## config.mk

```make
export PLATFORM = ihp-sg13g2
export DESIGN_NAME = check_prime_param
export DESIGN_NICKNAME = d
export VERILOG_FILES = /design/src/rtl/check_prime_param.sv
export SDC_FILE = /design/constraint.sdc
export NUM_CORES = 1
export LEC_CHECK = 0
export BUFFER_PORTS_ARGS = -buffer_cell sg13g2_buf_2
export CAP_MARGIN = 20
export CORE_MARGIN = 30
export CORE_UTILIZATION = 63
export DETAILED_ROUTE_END_ITERATION = 12
export GPL_ROUTABILITY_DRIVEN = 0
export GPL_TIMING_DRIVEN = 0
export MAX_ROUTING_LAYER = Metal4
export PLACE_DENSITY = 0.94
export SYNTH_ARGS = -nofsm -noshare
export SYNTH_HDL_FRONTEND = slang
export SYNTH_SLANG_ARGS = --single-unit
```

## constraint.sdc

```tcl
create_clock -name clk -period 5.4 [get_ports clk]
set_input_delay 0.54 -clock clk [delete_from_list [all_inputs] [get_ports clk]]
set_output_delay 0.54 -clock clk [all_outputs]
set_load 0.01 [all_outputs]
```

## src/rtl/check_prime_param.sv

```systemverilog
// Sequential trial-division primality checker for WIDTH-bit operands using a bit-serial
// restoring remainder unit. Define CHECK_PRIME_CONST_TIME_EN for data-independent latency.
module check_prime_param #(
  parameter int WIDTH     = 8,
  parameter int SKIP_EVEN = 1,
  parameter int CNT_W     = 32
) (
  input  logic             clk,
  input  logic             rst,
  input  logic             start,
  input  logic [WIDTH-1:0] num,
  output logic             busy,
  output logic             finish,
  output logic             is_prime,
  output logic [WIDTH-1:0] factor,
  output logic [CNT_W-1:0] cycles
);

  typedef enum logic [2:0] {S_IDLE, S_SPECIAL, S_DIVIDE, S_EVAL, S_DONE} state_t;

  localparam int               IDX_W  = $clog2(WIDTH);
  localparam logic [WIDTH-1:0] D_STEP = (SKIP_EVEN != 0) ? WIDTH'(2) : WIDTH'(1);

  state_t           state_q, state_d;
  logic [WIDTH-1:0] n_q, n_d;
  logic [WIDTH-1:0] d_q, d_d;
  logic [WIDTH:0]   r_q, r_d;
  logic [IDX_W-1:0] idx_q, idx_d;
  logic             prime_q, prime_d;
  logic [WIDTH-1:0] factor_q, factor_d;
  logic [CNT_W-1:0] cycles_q, cycles_d;
  logic [WIDTH-1:0] nd;

`ifdef CHECK_PRIME_CONST_TIME_EN
  localparam logic [WIDTH-1:0] D_MAX = WIDTH'((1 << (WIDTH/2)) - 1);
  logic found_q, found_d;
  logic hit;
`else
  function automatic logic [2*WIDTH-1:0] square(input logic [WIDTH-1:0] d);
    return {{WIDTH{1'b0}}, d} * {{WIDTH{1'b0}}, d};
  endfunction
`endif

  // One restoring step: shift in the next operand bit, subtract the divisor if it fits.
  function automatic logic [WIDTH:0] rem_step(input logic [WIDTH-1:0] r, input logic b,
                                              input logic [WIDTH-1:0] d);
    logic [WIDTH:0] s;
    s = {r, b};
    if (s >= {1'b0, d}) s = s - {1'b0, d};
    return s;
  endfunction

  function automatic logic [WIDTH-1:0] next_div(input logic [WIDTH-1:0] d);
    return (d == WIDTH'(2)) ? WIDTH'(3) : d + D_STEP;
  endfunction

  always_comb begin
    state_d  = state_q;
    n_d      = n_q;
    d_d      = d_q;
    r_d      = r_q;
    idx_d    = idx_q;
    prime_d  = prime_q;
    factor_d = factor_q;
    cycles_d = cycles_q;
    nd       = next_div(d_q);
`ifdef CHECK_PRIME_CONST_TIME_EN
    found_d  = found_q;
    hit      = (r_q == '0) && (d_q < n_q) && !found_q;
`endif
    if (state_q != S_IDLE && state_q != S_DONE && cycles_q != '1)
      cycles_d = cycles_q + CNT_W'(1);
    case (state_q)
      S_IDLE: begin
        if (start) begin
          n_d      = num;
          // counting starts with the first busy cycle so the finish cycle reads L
          cycles_d = CNT_W'(1);
          state_d  = S_SPECIAL;
        end
      end
      S_SPECIAL: begin
        d_d     = WIDTH'(2);
        r_d     = '0;
        idx_d   = IDX_W'(WIDTH - 1);
        state_d = S_DIVIDE;
`ifdef CHECK_PRIME_CONST_TIME_EN
        found_d = 1'b0;
`else
        if (n_q < WIDTH'(2)) begin
          prime_d  = 1'b0;
          factor_d = '0;
          state_d  = S_DONE;
        end else if (n_q < WIDTH'(4)) begin
          prime_d  = 1'b1;
          factor_d = n_q;
          state_d  = S_DONE;
        end
`endif
      end
      S_DIVIDE: begin
        r_d   = rem_step(r_q[WIDTH-1:0], n_q[idx_q], d_q);
        idx_d = idx_q - IDX_W'(1);
        if (idx_q == '0) state_d = S_EVAL;
      end
      S_EVAL: begin
        r_d   = '0;
        idx_d = IDX_W'(WIDTH - 1);
`ifdef CHECK_PRIME_CONST_TIME_EN
        if (hit) begin
          found_d  = 1'b1;
          prime_d  = 1'b0;
          factor_d = d_q;
        end
        if (nd > D_MAX) begin
          state_d = S_DONE;
          if (!(found_q || hit)) begin
            prime_d  = (n_q >= WIDTH'(2));
            factor_d = (n_q >= WIDTH'(2)) ? n_q : '0;
          end
        end else begin
          d_d     = nd;
          state_d = S_DIVIDE;
        end
`else
        if (r_q == '0) begin
          prime_d  = 1'b0;
          factor_d = d_q;
          state_d  = S_DONE;
        end else if (square(nd) > {{WIDTH{1'b0}}, n_q}) begin
          prime_d  = 1'b1;
          factor_d = n_q;
          state_d  = S_DONE;
        end else begin
          d_d     = nd;
          state_d = S_DIVIDE;
        end
`endif
      end
      S_DONE:  state_d = S_IDLE;
      default: state_d = S_IDLE;
    endcase
  end

  always_ff @(posedge clk) begin
    if (rst) begin
      state_q  <= S_IDLE;
      prime_q  <= 1'b0;
      factor_q <= '0;
      cycles_q <= '0;
    end else begin
      state_q  <= state_d;
      prime_q  <= prime_d;
      factor_q <= factor_d;
      cycles_q <= cycles_d;
    end
  end

  always_ff @(posedge clk) begin
    n_q   <= n_d;
    d_q   <= d_d;
    r_q   <= r_d;
    idx_q <= idx_d;
`ifdef CHECK_PRIME_CONST_TIME_EN
    found_q <= found_d;
`endif
  end

  assign busy     = (state_q != S_IDLE);
  assign finish   = (state_q == S_DONE);
  assign is_prime = prime_q;
  assign factor   = factor_q;
  assign cycles   = cycles_q;

endmodule
```

==> run summary, run 1 <==
- unrepaired setup endpoints after global routing: no
- maximum capacitance violations: 0
- number of well taps: 0
- Chip Height: 189 µm
- Final Max Slew Viols: 0
- instance area at placement: 11900 µm²
- Worst-Margin Slew: 0.410 ns
- global routing usage on Metal2: 24.0%
- Max Clk Rate: 270 MHz
- DRC errors left: 0
- type of the worst setup path: flip-flop to flip-flop
- number of synthesized register bits: 72
- wire length of the first global-routing pass: 39.5 mm
- maximum buffer depth of the clock tree: 2
- Worst R2R Setup Slack: 1.69 ns
- per-instance average area after synthesis: 13.4 µm²
- Worst Path Max Fanout: 8
- post-route non-filler standard cell count: 981
- initial detailed-routing violation count: 563
- Total Die Area: 35900 µm²
- fraction of final layout cells sized beyond drive strength 1: 9.38%
- violated checks: fanout limit
- CTS buffer count: 17
- total global-route track usage: 12.9%
- worst vdd ir: 3.18 mV
- endpoints failing hold: 0
- antenna cells: 0
- post-placement cell count: 956
- leakage component of the power: 340 nW
- detailed-route wire length: 25.6 mm
- Final TNS setup: 0 ns
- Port-buffer cells: 53
- count of warnings emitted by yosys: 1
- number of global-route vias before repair: 6037
- total power per unit cell area: 149 nW/µm²
- data arrival time of the critical path: 3.93 ns
- number of distinct library cell variants in the gate-level netlist after synthesis: 33
- number of optimization iterations in the first detailed-route pass: 5
- remaining number of nets flagged by the antenna check after routing: 0
- global routing Metal3 resource utilization: 13.8%
- CTS tree: done
- hpwl dp: 19.6 mm
- total of cells resized after clock tree synthesis: 0
- crit start category: flip-flop
- setup clock skew after layout: 0.0105 ns
- endpoint required time on the critical path: 5.62 ns
- outcome: finished with violations
- filler instances: 735
- antenna violations before repair: 0
- post-route cell area: 12300 µm²
- number of max-fanout violations in the final report: 1
- worst r2r path cells: 24
- endpoint of the most critical setup path: factor[0]
- clock period minus final worst setup slack: 3.71 ns
- post-synthesis cell area: 10500 µm²
- total number of vias: 6452
- area growth from synthesis to final layout: 16.6%
- average wire length per cell after detail routing: 26.0 µm
- worst setup path startpoint: d_q[2]
- post-place setup slack: 1.87 ns
- net count reported at finish: 986
- Crit Reg-Reg Endpoint: factor[0]
- Worst-Skew Late Latency: 0.33 ns
- largest net degree at the start of global routing: 17
- minimum hold slack: 0.312 ns
- clock root buffer master: sg13g2_buf_4
- I/O Pins: 54
- primary flip-flop cell chosen by synthesis mapping: sg13g2_dfrbpq_1
- hold-fix buffer count after cts: 0
- effective utilization at floorplan: 63.5%
- sequential area share after synthesis: 33.5%
- launch instance of the worst register-to-register path: d_q[2]
- number of failing setup endpoints in the final timing report: 0
- Synth Instances: 788
- most used routing layer in global routing: Metal2
- class of the worst hold path: flip-flop to flip-flop
- horizontal die dimension: 189 µm
- post-CTS setup buffer count: 0
- final critical-path share of the clock period: 68.7%
- standard-cell row count: 34
- core area: 16600 µm²
- setup slack of the critical path after layout: 1.69 ns
- grt Metal4 use: 0.664%
- headroom to the max-slew limit: 83.7%
- Crit. End Element: flip-flop
- number of clock sinks seen by CTS: 72
- # H-tree levels: 4
- mean number of vias per cell: 6.58
- Congestion Overflow GR: 0
- clock transition time at the flip-flop clock pins of the worst setup and hold paths: 0.03 ns
cell type report:
cell class              count  area, µm²  share of cell area, %
flip-flops and latches     72       3530                   28.7
tie cells                  72        523                   4.25
multi-input cells         620       6340                   51.5
inverters                  28        152                   1.24
clock inverters             8       43.5                  0.354
repair buffers             97        800                   6.51
clock buffers              17        392                   3.19
plain buffers              67        521                   4.24
kinds of logic after synthesis:
| family | Yosys count | synth area share [%] |
|---|---|---|
| other cells | 1 | 0.0688 |
| xor+xnor | 64 | 8.81 |
| flops | 72 | 33.5 |
| compound gates | 186 | 17.8 |
| buf+inv | 95 | 6.38 |
| simple gates | 349 | 29.5 |
| mux | 21 | 3.99 |
worst max-delay path, stage by stage (launching register included):
cell,delay (ns)
sg13g2_dfrbpq_1,0.17
sg13g2_buf_2,0.08
sg13g2_buf_1,0.16
sg13g2_buf_2,0.14
sg13g2_buf_1,0.16
sg13g2_buf_2,0.14
sg13g2_buf_1,0.18
sg13g2_buf_1,0.17
sg13g2_buf_1,0.20
sg13g2_nor2_1,0.08
sg13g2_nor3_1,0.12
sg13g2_a21oi_1,0.05
sg13g2_or2_1,0.13
sg13g2_o21ai_1,0.13
sg13g2_nand2_1,0.07
sg13g2_a221oi_1,0.19
sg13g2_nor3_1,0.09
sg13g2_o21ai_1,0.19
sg13g2_nand4_1,0.15
sg13g2_or4_1,0.32
sg13g2_or4_1,0.19
sg13g2_buf_2,0.09
sg13g2_buf_1,0.16
sg13g2_a21o_1,0.14
sg13g2_and3_1,0.08
stage by stage:
step	utilization (%)	total power, mW
CTS	74.1	1.82
finish	74.1	1.84
global route	74.1	1.91
detailed placement	71.5	1.43
floorplan	-	1.27
global placement	69.5	1.39
layout by cell type, fill, tap and decap left out, types with 9 or more instances in the layout:
| master | n |
|---|---|
| sg13g2_buf_1 | 101 |
| sg13g2_nand2_1 | 83 |
| sg13g2_nor2_1 | 80 |
| sg13g2_dfrbpq_1 | 72 |
| sg13g2_tiehi | 72 |
| sg13g2_o21ai_1 | 67 |
| sg13g2_a21oi_1 | 64 |
| sg13g2_buf_2 | 60 |
| sg13g2_xnor2_1 | 41 |
| sg13g2_nand3_1 | 39 |
| sg13g2_inv_1 | 36 |
| sg13g2_and2_1 | 27 |
| sg13g2_nor3_1 | 27 |
| sg13g2_xor2_1 | 23 |
| sg13g2_a21o_1 | 20 |
| sg13g2_a22oi_1 | 20 |
| sg13g2_mux2_1 | 19 |
| sg13g2_nand4_1 | 19 |
| sg13g2_buf_8 | 16 |
| sg13g2_a221oi_1 | 15 |
| sg13g2_or2_1 | 12 |
| sg13g2_nor4_1 | 12 |
| sg13g2_nand2b_1 | 10 |
| sg13g2_and3_1 | 9 |
layer usage:
| metal | up-vias | wire (µm) |
|---|---|---|
| Metal2 | 2847 | 12200 |
| Metal4 | 0 | 2790 |
| Metal3 | 496 | 10600 |
| Metal5 | - | 0 |
| Metal1 | 3109 | - |
power by group:
group	switching (mW)	internal, mW
Combinational	0.394	0.234
Sequential	0.0271	0.800
Clock	0.154	0.228
Total	0.574	1.26
cells in the mapped netlist (10+ instances only):
library cell	count	area share, %
sg13g2_nand2_1	83	5.7
sg13g2_nor2_1	80	5.5
sg13g2_dfrbpq_1	72	33
sg13g2_o21ai_1	67	5.8
sg13g2_a21oi_1	64	5.5
sg13g2_buf_1	57	3.9
sg13g2_xnor2_1	41	5.6
sg13g2_nand3_1	39	3.4
sg13g2_inv_1	28	1.4
sg13g2_and2_1	27	2.3
sg13g2_nor3_1	27	2.3
sg13g2_xor2_1	23	3.2
sg13g2_a21o_1	20	2.4
sg13g2_a22oi_1	20	2.1
sg13g2_mux2_1	19	3.3
sg13g2_nand4_1	19	2.0
sg13g2_a221oi_1	15	2.1
sg13g2_nor4_1	12	1.2
sg13g2_or2_1	12	1.0
sg13g2_nand2b_1	10	0.86
sequential cells by signal, indices dropped and copies added, names as in the netlist:
signal / count
n_q: 8
factor: 8
state_q: 3
cycles: 32
is_prime: 1
d_q: 8
idx_q: 3
r_q: 9
how the worst min path moves through the flow:
stage	start	end	slack [ns]	cells past startpoint
final	factor[1]	factor[1]	0.31	2
after global routing	r_q[8]	r_q[8]	0.33	2
after CTS	factor[1]	factor[1]	0.31	2
after detailed placement	factor[1]	factor[1]	0.30	2
after global placement	cycles[17]	cycles[17]	0.29	2
after floorplan	r_q[1]	r_q[1]	0.27	2
Power figures use the tool's default switching activity.
==> run 2, diff against run 1 <==
--- a/config.mk
+++ b/config.mk
@@ -8,12 +8,12 @@
 export BUFFER_PORTS_ARGS = -buffer_cell sg13g2_buf_2
 export CAP_MARGIN = 20
 export CORE_MARGIN = 30
-export CORE_UTILIZATION = 63
+export CORE_UTILIZATION = 56
 export DETAILED_ROUTE_END_ITERATION = 12
 export GPL_ROUTABILITY_DRIVEN = 0
 export GPL_TIMING_DRIVEN = 0
 export MAX_ROUTING_LAYER = Metal4
-export PLACE_DENSITY = 0.94
+export PLACE_DENSITY = 0.88
 export SYNTH_ARGS = -nofsm -noshare
 export SYNTH_HDL_FRONTEND = slang
 export SYNTH_SLANG_ARGS = --single-unit
==> constraint.sdc (replaced) <==
create_clock -name clk -period 3.35 [get_ports clk]
set_input_delay 0.335 -clock clk [delete_from_list [all_inputs] [get_ports clk]]
set_output_delay 0.335 -clock clk [all_outputs]
set_load 0.01 [all_outputs]
==> run summary, run 2 (synthesis gave the netlist of run 1 again) <==
- launch instance of the worst register-to-register path: d_q[3], was d_q[2]
- total global-route track usage: 11.4%, was 12.9%
- number of max-fanout violations in the final report: 1, unchanged
- final critical-path share of the clock period: 95.3%, was 68.7%
- clock root buffer master: sg13g2_buf_4, unchanged
- Final Max Slew Viols: 0, unchanged
- mean number of vias per cell: 6.35, was 6.58
- Slowest cell on crit path: sg13g2_or4_1, unchanged
- fraction of final layout cells sized beyond drive strength 1: 12.0%, was 9.38%
- startpoint of the most critical hold path: num[1], was factor[1]
- initial detailed-routing violation count: 522, was 563
- class of the worst hold path: input port to flip-flop, was flip-flop to flip-flop
- routed length on Metal4: 1.92 mm, was 2.79 mm
- effective utilization at floorplan: 56.6%, was 63.5%
- count of buffering cells on the critical path with inverters included: 9, was 10
- number of global-route vias before repair: 5956, was 6037
- type of the worst setup path: flip-flop to flip-flop, unchanged
- core area: 18600 µm², was 16600 µm²
- endpoints failing hold: 0, unchanged
- remaining number of nets flagged by the antenna check after routing: 0, unchanged
- DRC errors left: 0, unchanged
- Port-buffer cells: 53, unchanged
- crit start category: flip-flop, unchanged
- number of clock sinks seen by CTS: 72, unchanged
- area growth from synthesis to final layout: 18.2%, was 16.6%
- antenna violations before repair: 0, unchanged
- Min-Delay Endpoint: n_q[1], was factor[1]
- longest individual stage delay on the worst path: 0.29 ns, was 0.32 ns
- Worst R2R Setup Slack: 0.16 ns, was 1.69 ns
- final core utilization: 67.0%, was 74.1%
- horizontal die dimension: 197 µm, was 189 µm
- I/O Pins: 54, unchanged
- total power per unit cell area: 239 nW/µm², was 149 nW/µm²
- setup clock skew after layout: 0.00802 ns, was 0.0105 ns
- worst setup path startpoint: d_q[3], was d_q[2]
- average wire length per cell after detail routing: 24.6 µm, was 26.0 µm
- wire length of the first global-routing pass: 37.7 mm, was 39.5 mm
- maximum capacitance violations: 0, unchanged
- CTS buffer count: 17, unchanged
- Worst-Skew Late Latency: 0.34 ns, was 0.33 ns
- Crit. End Element: flip-flop, unchanged
- most common cell after layout, fill and taps aside: sg13g2_buf_1, unchanged
- Congestion Overflow GR: 0, unchanged
- largest net degree at the start of global routing: 17, unchanged
- worst hold path cell count: 2, unchanged
- net count reported at finish: 996, was 986
- total number of vias: 6295, was 6452
- number of optimization iterations in the first detailed-route pass: 5, unchanged
- antenna cells: 0, unchanged
- Final TNS setup: 0 ns, unchanged
- detailed-route wire length: 24.4 mm, was 25.6 mm
- standard-cell row count: 36, was 34
- length of routed Metal3 wiring: 10.3 mm, was 10.6 mm
- overall power: 2.98 mW, was 1.84 mW
- Top Layer Used: Metal4, unchanged
- hpwl dp: 19.5 mm, was 19.6 mm
- cell-by-cell trace of the critical path: buf_4 > buf_1 > buf_1 > buf_1 > buf_1 > buf_1 > buf_2 > a21oi_1 > nor3_2 > o21ai_1 > a221oi_1 > a21oi_2 > xor2_1 > mux2_1 > a22oi_1 > or4_1 > or4_1 > buf_2 > buf_2 > nand3_1 > and3_1, was buf_2 > buf_1 > buf_2 > buf_1 > buf_2 > buf_1 > buf_1 > buf_1 > nor2_1 > nor3_1 > a21oi_1 > or2_1 > o21ai_1 > nand2_1 > a221oi_1 > nor3_1 > o21ai_1 > nand4_1 > or4_1 > or4_1 > buf_2 > buf_1 > a21o_1 > and3_1
- violated checks: fanout limit, unchanged
- number of failing setup endpoints in the final timing report: 0, unchanged
- Worst-Margin Slew: 0.407 ns, was 0.410 ns
- headroom to the max-slew limit: 83.8%, was 83.7%
- worst r2r path cells: 21, was 24
- leakage component of the power: 454 nW, was 340 nW
- worst vdd ir: 2.62 mV, was 3.18 mV
- Chip Height: 197 µm, was 189 µm
- Crit Reg-Reg Endpoint: factor[0], unchanged
- minimum hold slack: 0.187 ns, was 0.312 ns
- hold-fix buffer count after cts: 0, unchanged
- highest-count cells in the layout ignoring fill and taps: sg13g2_buf_1, sg13g2_nand2_1, sg13g2_nor2_1, unchanged
- most used cell, CP: sg13g2_buf_1, unchanged
- maximum buffer depth of the clock tree: 2, unchanged
- max reg flops: 32, unchanged
- data arrival time of the critical path: 3.42 ns, was 3.93 ns
- Max Clk Rate: 313 MHz, was 270 MHz
- post-place setup slack: -0.215 ns, was 1.87 ns
- wire length on Metal2: 12.2 mm, about the same
- CTS tree: done, unchanged
- Top Family by Delay on Critical Path: buffers and inverters, unchanged
- endpoint required time on the critical path: 3.57 ns, was 5.62 ns
- setup slack of the critical path after layout: 0.156 ns, was 1.69 ns
- Total Die Area: 38900 µm², was 35900 µm²
- number of well taps: 0, unchanged
- outcome: finished with violations, unchanged
- # H-tree levels: 4, unchanged
- clock period minus final worst setup slack: 3.19 ns, was 3.71 ns
- clock transition time at the flip-flop clock pins of the worst setup and hold paths: 0.03 ns, about the same
- Worst Path Max Fanout: 8, unchanged
[run 2: changes by cell type in the layout (fill, tap and decap cells not counted)]
cell,delta
sg13g2_nor3_1,-1
sg13g2_a21oi_1,-1
sg13g2_a21oi_2,+1
sg13g2_buf_1,-15
sg13g2_nor3_2,+1
sg13g2_buf_2,+19
sg13g2_buf_8,+1
sg13g2_buf_4,+5
[run 2: power breakdown]
part           switching (mW)  total [mW]  internal, mW
clock network           0.237       0.605         0.367
logic                   0.635        1.05         0.413
registers              0.0409        1.33          1.29
[run 2: metal layers]
metal,up-vias,track usage (%)
Metal1,3126,-
Metal2,2844,20.7
Metal3,325,12.7
Metal4,0,0.443
Metal5,-,-
[run 2: per-stage QoR]
| stage | instances | area, µm² |
|---|---|---|
| 4_1_cts | 984 | 12300 |
| 2_1_floorplan | 859 | 11100 |
| 5_1_grt | 991 | 12500 |
| 6_report | 991 | 12500 |
| 3_5_place_dp | 956 | 11900 |
| 3_3_place_gp | 912 | 11500 |
[run 2: worst max path at each step]
| stage | depth (start not counted) | endpoint |
|---|---|---|
| after global placement | 16 | d_q[3] |
| final | 21 | factor[0] |
| after CTS | 23 | factor[0] |
| after global routing | 21 | factor[0] |
| after detailed placement | 24 | factor[0] |
| after floorplan | 16 | d_q[3] |
[run 2: layout make-up]
cell class / instances / area [µm²]
multi-input cells: 620 / 6350
clock buffers: 17 / 392
plain buffers: 67 / 528
tie cells: 72 / 523
clock inverters: 8 / 43.5
inverters: 28 / 152
repair buffers: 107 / 953
fillers: 922 / 6150
flip-flops and latches: 72 / 3530
[run 2: what timing repair did]
| action | 4_1_cts | 5_1_grt |
|---|---|---|
| setup buffers | 3 | 7 |
| pin swaps | 5 | 12 |
| gates resized for setup | 7 | 25 |
| setup endpoints to repair | 19 | 19 |
==> run 3, diff against run 2 <==
--- a/config.mk
+++ b/config.mk
@@ -7,7 +7,7 @@
 export LEC_CHECK = 0
 export BUFFER_PORTS_ARGS = -buffer_cell sg13g2_buf_2
 export CAP_MARGIN = 20
-export CORE_MARGIN = 30
+export CORE_MARGIN = 24
 export CORE_UTILIZATION = 56
 export DETAILED_ROUTE_END_ITERATION = 12
 export GPL_ROUTABILITY_DRIVEN = 0
==> run summary, run 3 (synthesis gave the netlist of run 1 again) <==
- standard-cell row count: 35, was 36
- number of global-route vias before repair: 6043, was 5956
- total number of vias: 6339, was 6295
- filler instances: 898, was 922
- net count reported at finish: 1004, was 996
- Max Clk Rate: 307 MHz, was 313 MHz
- net switching power: 941 µW, was 914 µW
- post-route cell area: 12500 µm², about the same
- instance area at placement: 11900 µm², unchanged
- post-route non-filler standard cell count: 999, was 991
- fraction of final layout cells sized beyond drive strength 1: 12.2%, was 12.0%
- final critical-path share of the clock period: 97.1%, was 95.3%
- endpoints failing hold: 0, unchanged
- max reg flops: 32, unchanged
- clock network power share: 20.5%, was 20.3%
- I/O Pins: 54, unchanged
- type of the worst setup path: flip-flop to flip-flop, unchanged
- Final Max Slew Viols: 0, unchanged
- Worst Path Max Fanout: 8, unchanged
- CTS buffer count: 17, unchanged
- Worst-Margin Slew: 0.388 ns, was 0.407 ns
- effective utilization at floorplan: 58.3%, was 56.6%
- data arrival time of the critical path: 3.46 ns, was 3.42 ns
- Flop pwr share: 43.8%, was 44.6%
- number of max-fanout violations in the final report: 1, unchanged
- maximum capacitance violations: 0, unchanged
- hpwl dp: 18.8 mm, was 19.5 mm
- headroom to the max-slew limit: 84.5%, was 83.8%
- class of the worst hold path: input port to flip-flop, unchanged
- mean number of vias per cell: 6.35, about the same
- CTS tree: done, unchanged
- DRC errors left: 0, unchanged
- post-place setup slack: -0.180 ns, was -0.215 ns
- average wire length per cell after detail routing: 24.2 µm, was 24.6 µm
- maximum buffer depth of the clock tree: 2, unchanged
- area of the multi-input gates: 6360 µm², was 6350 µm²
- largest net degree at the start of global routing: 17, unchanged
- Crit. End Element: flip-flop, unchanged
- leakage component of the power: 411 nW, was 454 nW
- remaining number of nets flagged by the antenna check after routing: 0, unchanged
- number of clock sinks seen by CTS: 72, unchanged
- Worst-Skew Late Latency: 0.34 ns, about the same
- total global-route track usage: 12.8%, was 11.4%
- setup clock skew after layout: 0.00561 ns, was 0.00802 ns
- horizontal die dimension: 185 µm, was 197 µm
- hold-fix buffer count after cts: 0, unchanged
- detailed-route wire length: 24.1 mm, was 24.4 mm
- Port-buffer cells: 53, unchanged
- wire length of the first global-routing pass: 37.4 mm, was 37.7 mm
- clock transition time at the flip-flop clock pins of the worst setup and hold paths: 0.04 ns, was 0.03 ns
- outcome: finished with violations, unchanged
- crit start category: flip-flop, unchanged
- Total Die Area: 34300 µm², was 38900 µm²
- highest-count cells in the layout ignoring fill and taps: sg13g2_buf_1, sg13g2_nand2_1, sg13g2_nor2_1, unchanged
- setup slack of the critical path after layout: 0.0956 ns, was 0.156 ns
- initial detailed-routing violation count: 503, was 522
- clock root buffer master: sg13g2_buf_4, unchanged
- area growth from synthesis to final layout: 19.0%, was 18.2%
- switching fraction of total power: 31.0%, was 30.6%
- combinational group share of total power: 35.7%, was 35.1%
- total internal power: 2.09 mW, was 2.07 mW
- core area: 18100 µm², was 18600 µm²
- minimum hold slack: 0.189 ns, was 0.187 ns
- post-placement cell count: 956, unchanged
- total power per unit cell area: 242 nW/µm², was 239 nW/µm²
- antenna cells: 0, unchanged
- most common cell after layout, fill and taps aside: sg13g2_buf_1, unchanged
- sequential cell area in the final layout: 3530 µm², unchanged
- worst vdd ir: 5.52 mV, was 2.62 mV
- number of well taps: 0, unchanged
- endpoint required time on the critical path: 3.55 ns, was 3.57 ns
- antenna violations before repair: 0, unchanged
- number of failing setup endpoints in the final timing report: 0, unchanged
- Congestion Overflow GR: 0, unchanged
- violated checks: fanout limit, unchanged
- clock period minus final worst setup slack: 3.25 ns, was 3.19 ns
- number of optimization iterations in the first detailed-route pass: 5, unchanged
- # H-tree levels: 4, unchanged
- Chip Height: 185 µm, was 197 µm
[run 3: cell types whose count changed in the layout (fill, tap and decap cells not counted), sizes merged]
cell  change
buf       +8
[run 3: layout make-up]
cell class              instances  share of cell area [%]
plain buffers                  67                    4.19
repair buffers                115                    8.13
flip-flops and latches         72                    28.1
clock inverters                 8                   0.347
inverters                      28                    1.21
tie cells                      72                    4.17
multi-input cells             620                    50.7
clock buffers                  17                    3.12
[run 3: critical path, stage by stage, from the launching register on]
cell and delay, ns:
sg13g2_dfrbpq_1 0.18, sg13g2_buf_1 0.13, sg13g2_buf_1 0.14, sg13g2_buf_2 0.17, sg13g2_buf_1 0.14, sg13g2_buf_2 0.16, sg13g2_buf_2 0.14, sg13g2_buf_4 0.14
sg13g2_mux2_1 0.11, sg13g2_o21ai_1 0.08, sg13g2_a22oi_1 0.14, sg13g2_nand2_1 0.08, sg13g2_a221oi_1 0.20, sg13g2_nor3_1 0.09, sg13g2_o21ai_1 0.18, sg13g2_nand4_1 0.13
sg13g2_or4_1 0.32, sg13g2_buf_1 0.11, sg13g2_nor3_2 0.16, sg13g2_buf_8 0.12, sg13g2_mux2_1 0.16, sg13g2_o21ai_1 0.04
[run 3: layer usage]
| layer | share of wire, % | wire length (µm) | vias up | global-route usage (%) |
|---|---|---|---|---|
| Metal4 | 9.1 | 2200 | 0 | 0.423 |
| Metal3 | 43 | 10400 | 380 | 14.8 |
| Metal1 | - | - | 3130 | - |
| Metal2 | 48 | 11500 | 2829 | 22.8 |
| Metal5 | 0 | 0 | - | - |
[run 3: through the flow]
| step | setup TNS [ns] | utilization, % | power, mW |
|---|---|---|---|
| final | 0 | 69.3 | 3.03 |
| after global routing | -0.287 | 69.3 | 3.17 |
| after CTS | -0.00586 | 68.0 | 2.93 |
| after detailed placement | -1.90 | 65.5 | 2.31 |
| after global placement | 0 | 63.8 | 2.25 |
| after floorplan | 0 | - | 2.05 |
[run 3: repair_timing]
item                                    4_1_cts  5_1_grt
pin swaps                                     1       19
endpoints found under the setup margin       18       19
cloned                                        0        0
resized for setup                             4       31
setup buffers                                 1       17
[run 3: power groups by stage]
stage / clock network, mW / logic [mW] / registers, mW
2_1_floorplan: 0 / 0.721 / 1.33
6_report: 0.622 / 1.08 / 1.33
3_5_place_dp: 0 / 0.966 / 1.34
3_3_place_gp: 0 / 0.911 / 1.34
4_1_cts: 0.623 / 0.979 / 1.33
5_1_grt: 0.663 / 1.17 / 1.34
[run 3: path summary, 6_finish.rpt]
path | startpoint | endpoint | slack (ns) | depth (start not counted)
worst min register to register | cycles[17] | cycles[17] | 0.30 | 2
worst max register to register | d_q[4] | d_q[2] | 0.1 | 21
worst min-delay path | num[1] | n_q[1] | 0.19 | 2
worst max-delay path | d_q[4] | d_q[2] | 0.1 | 21
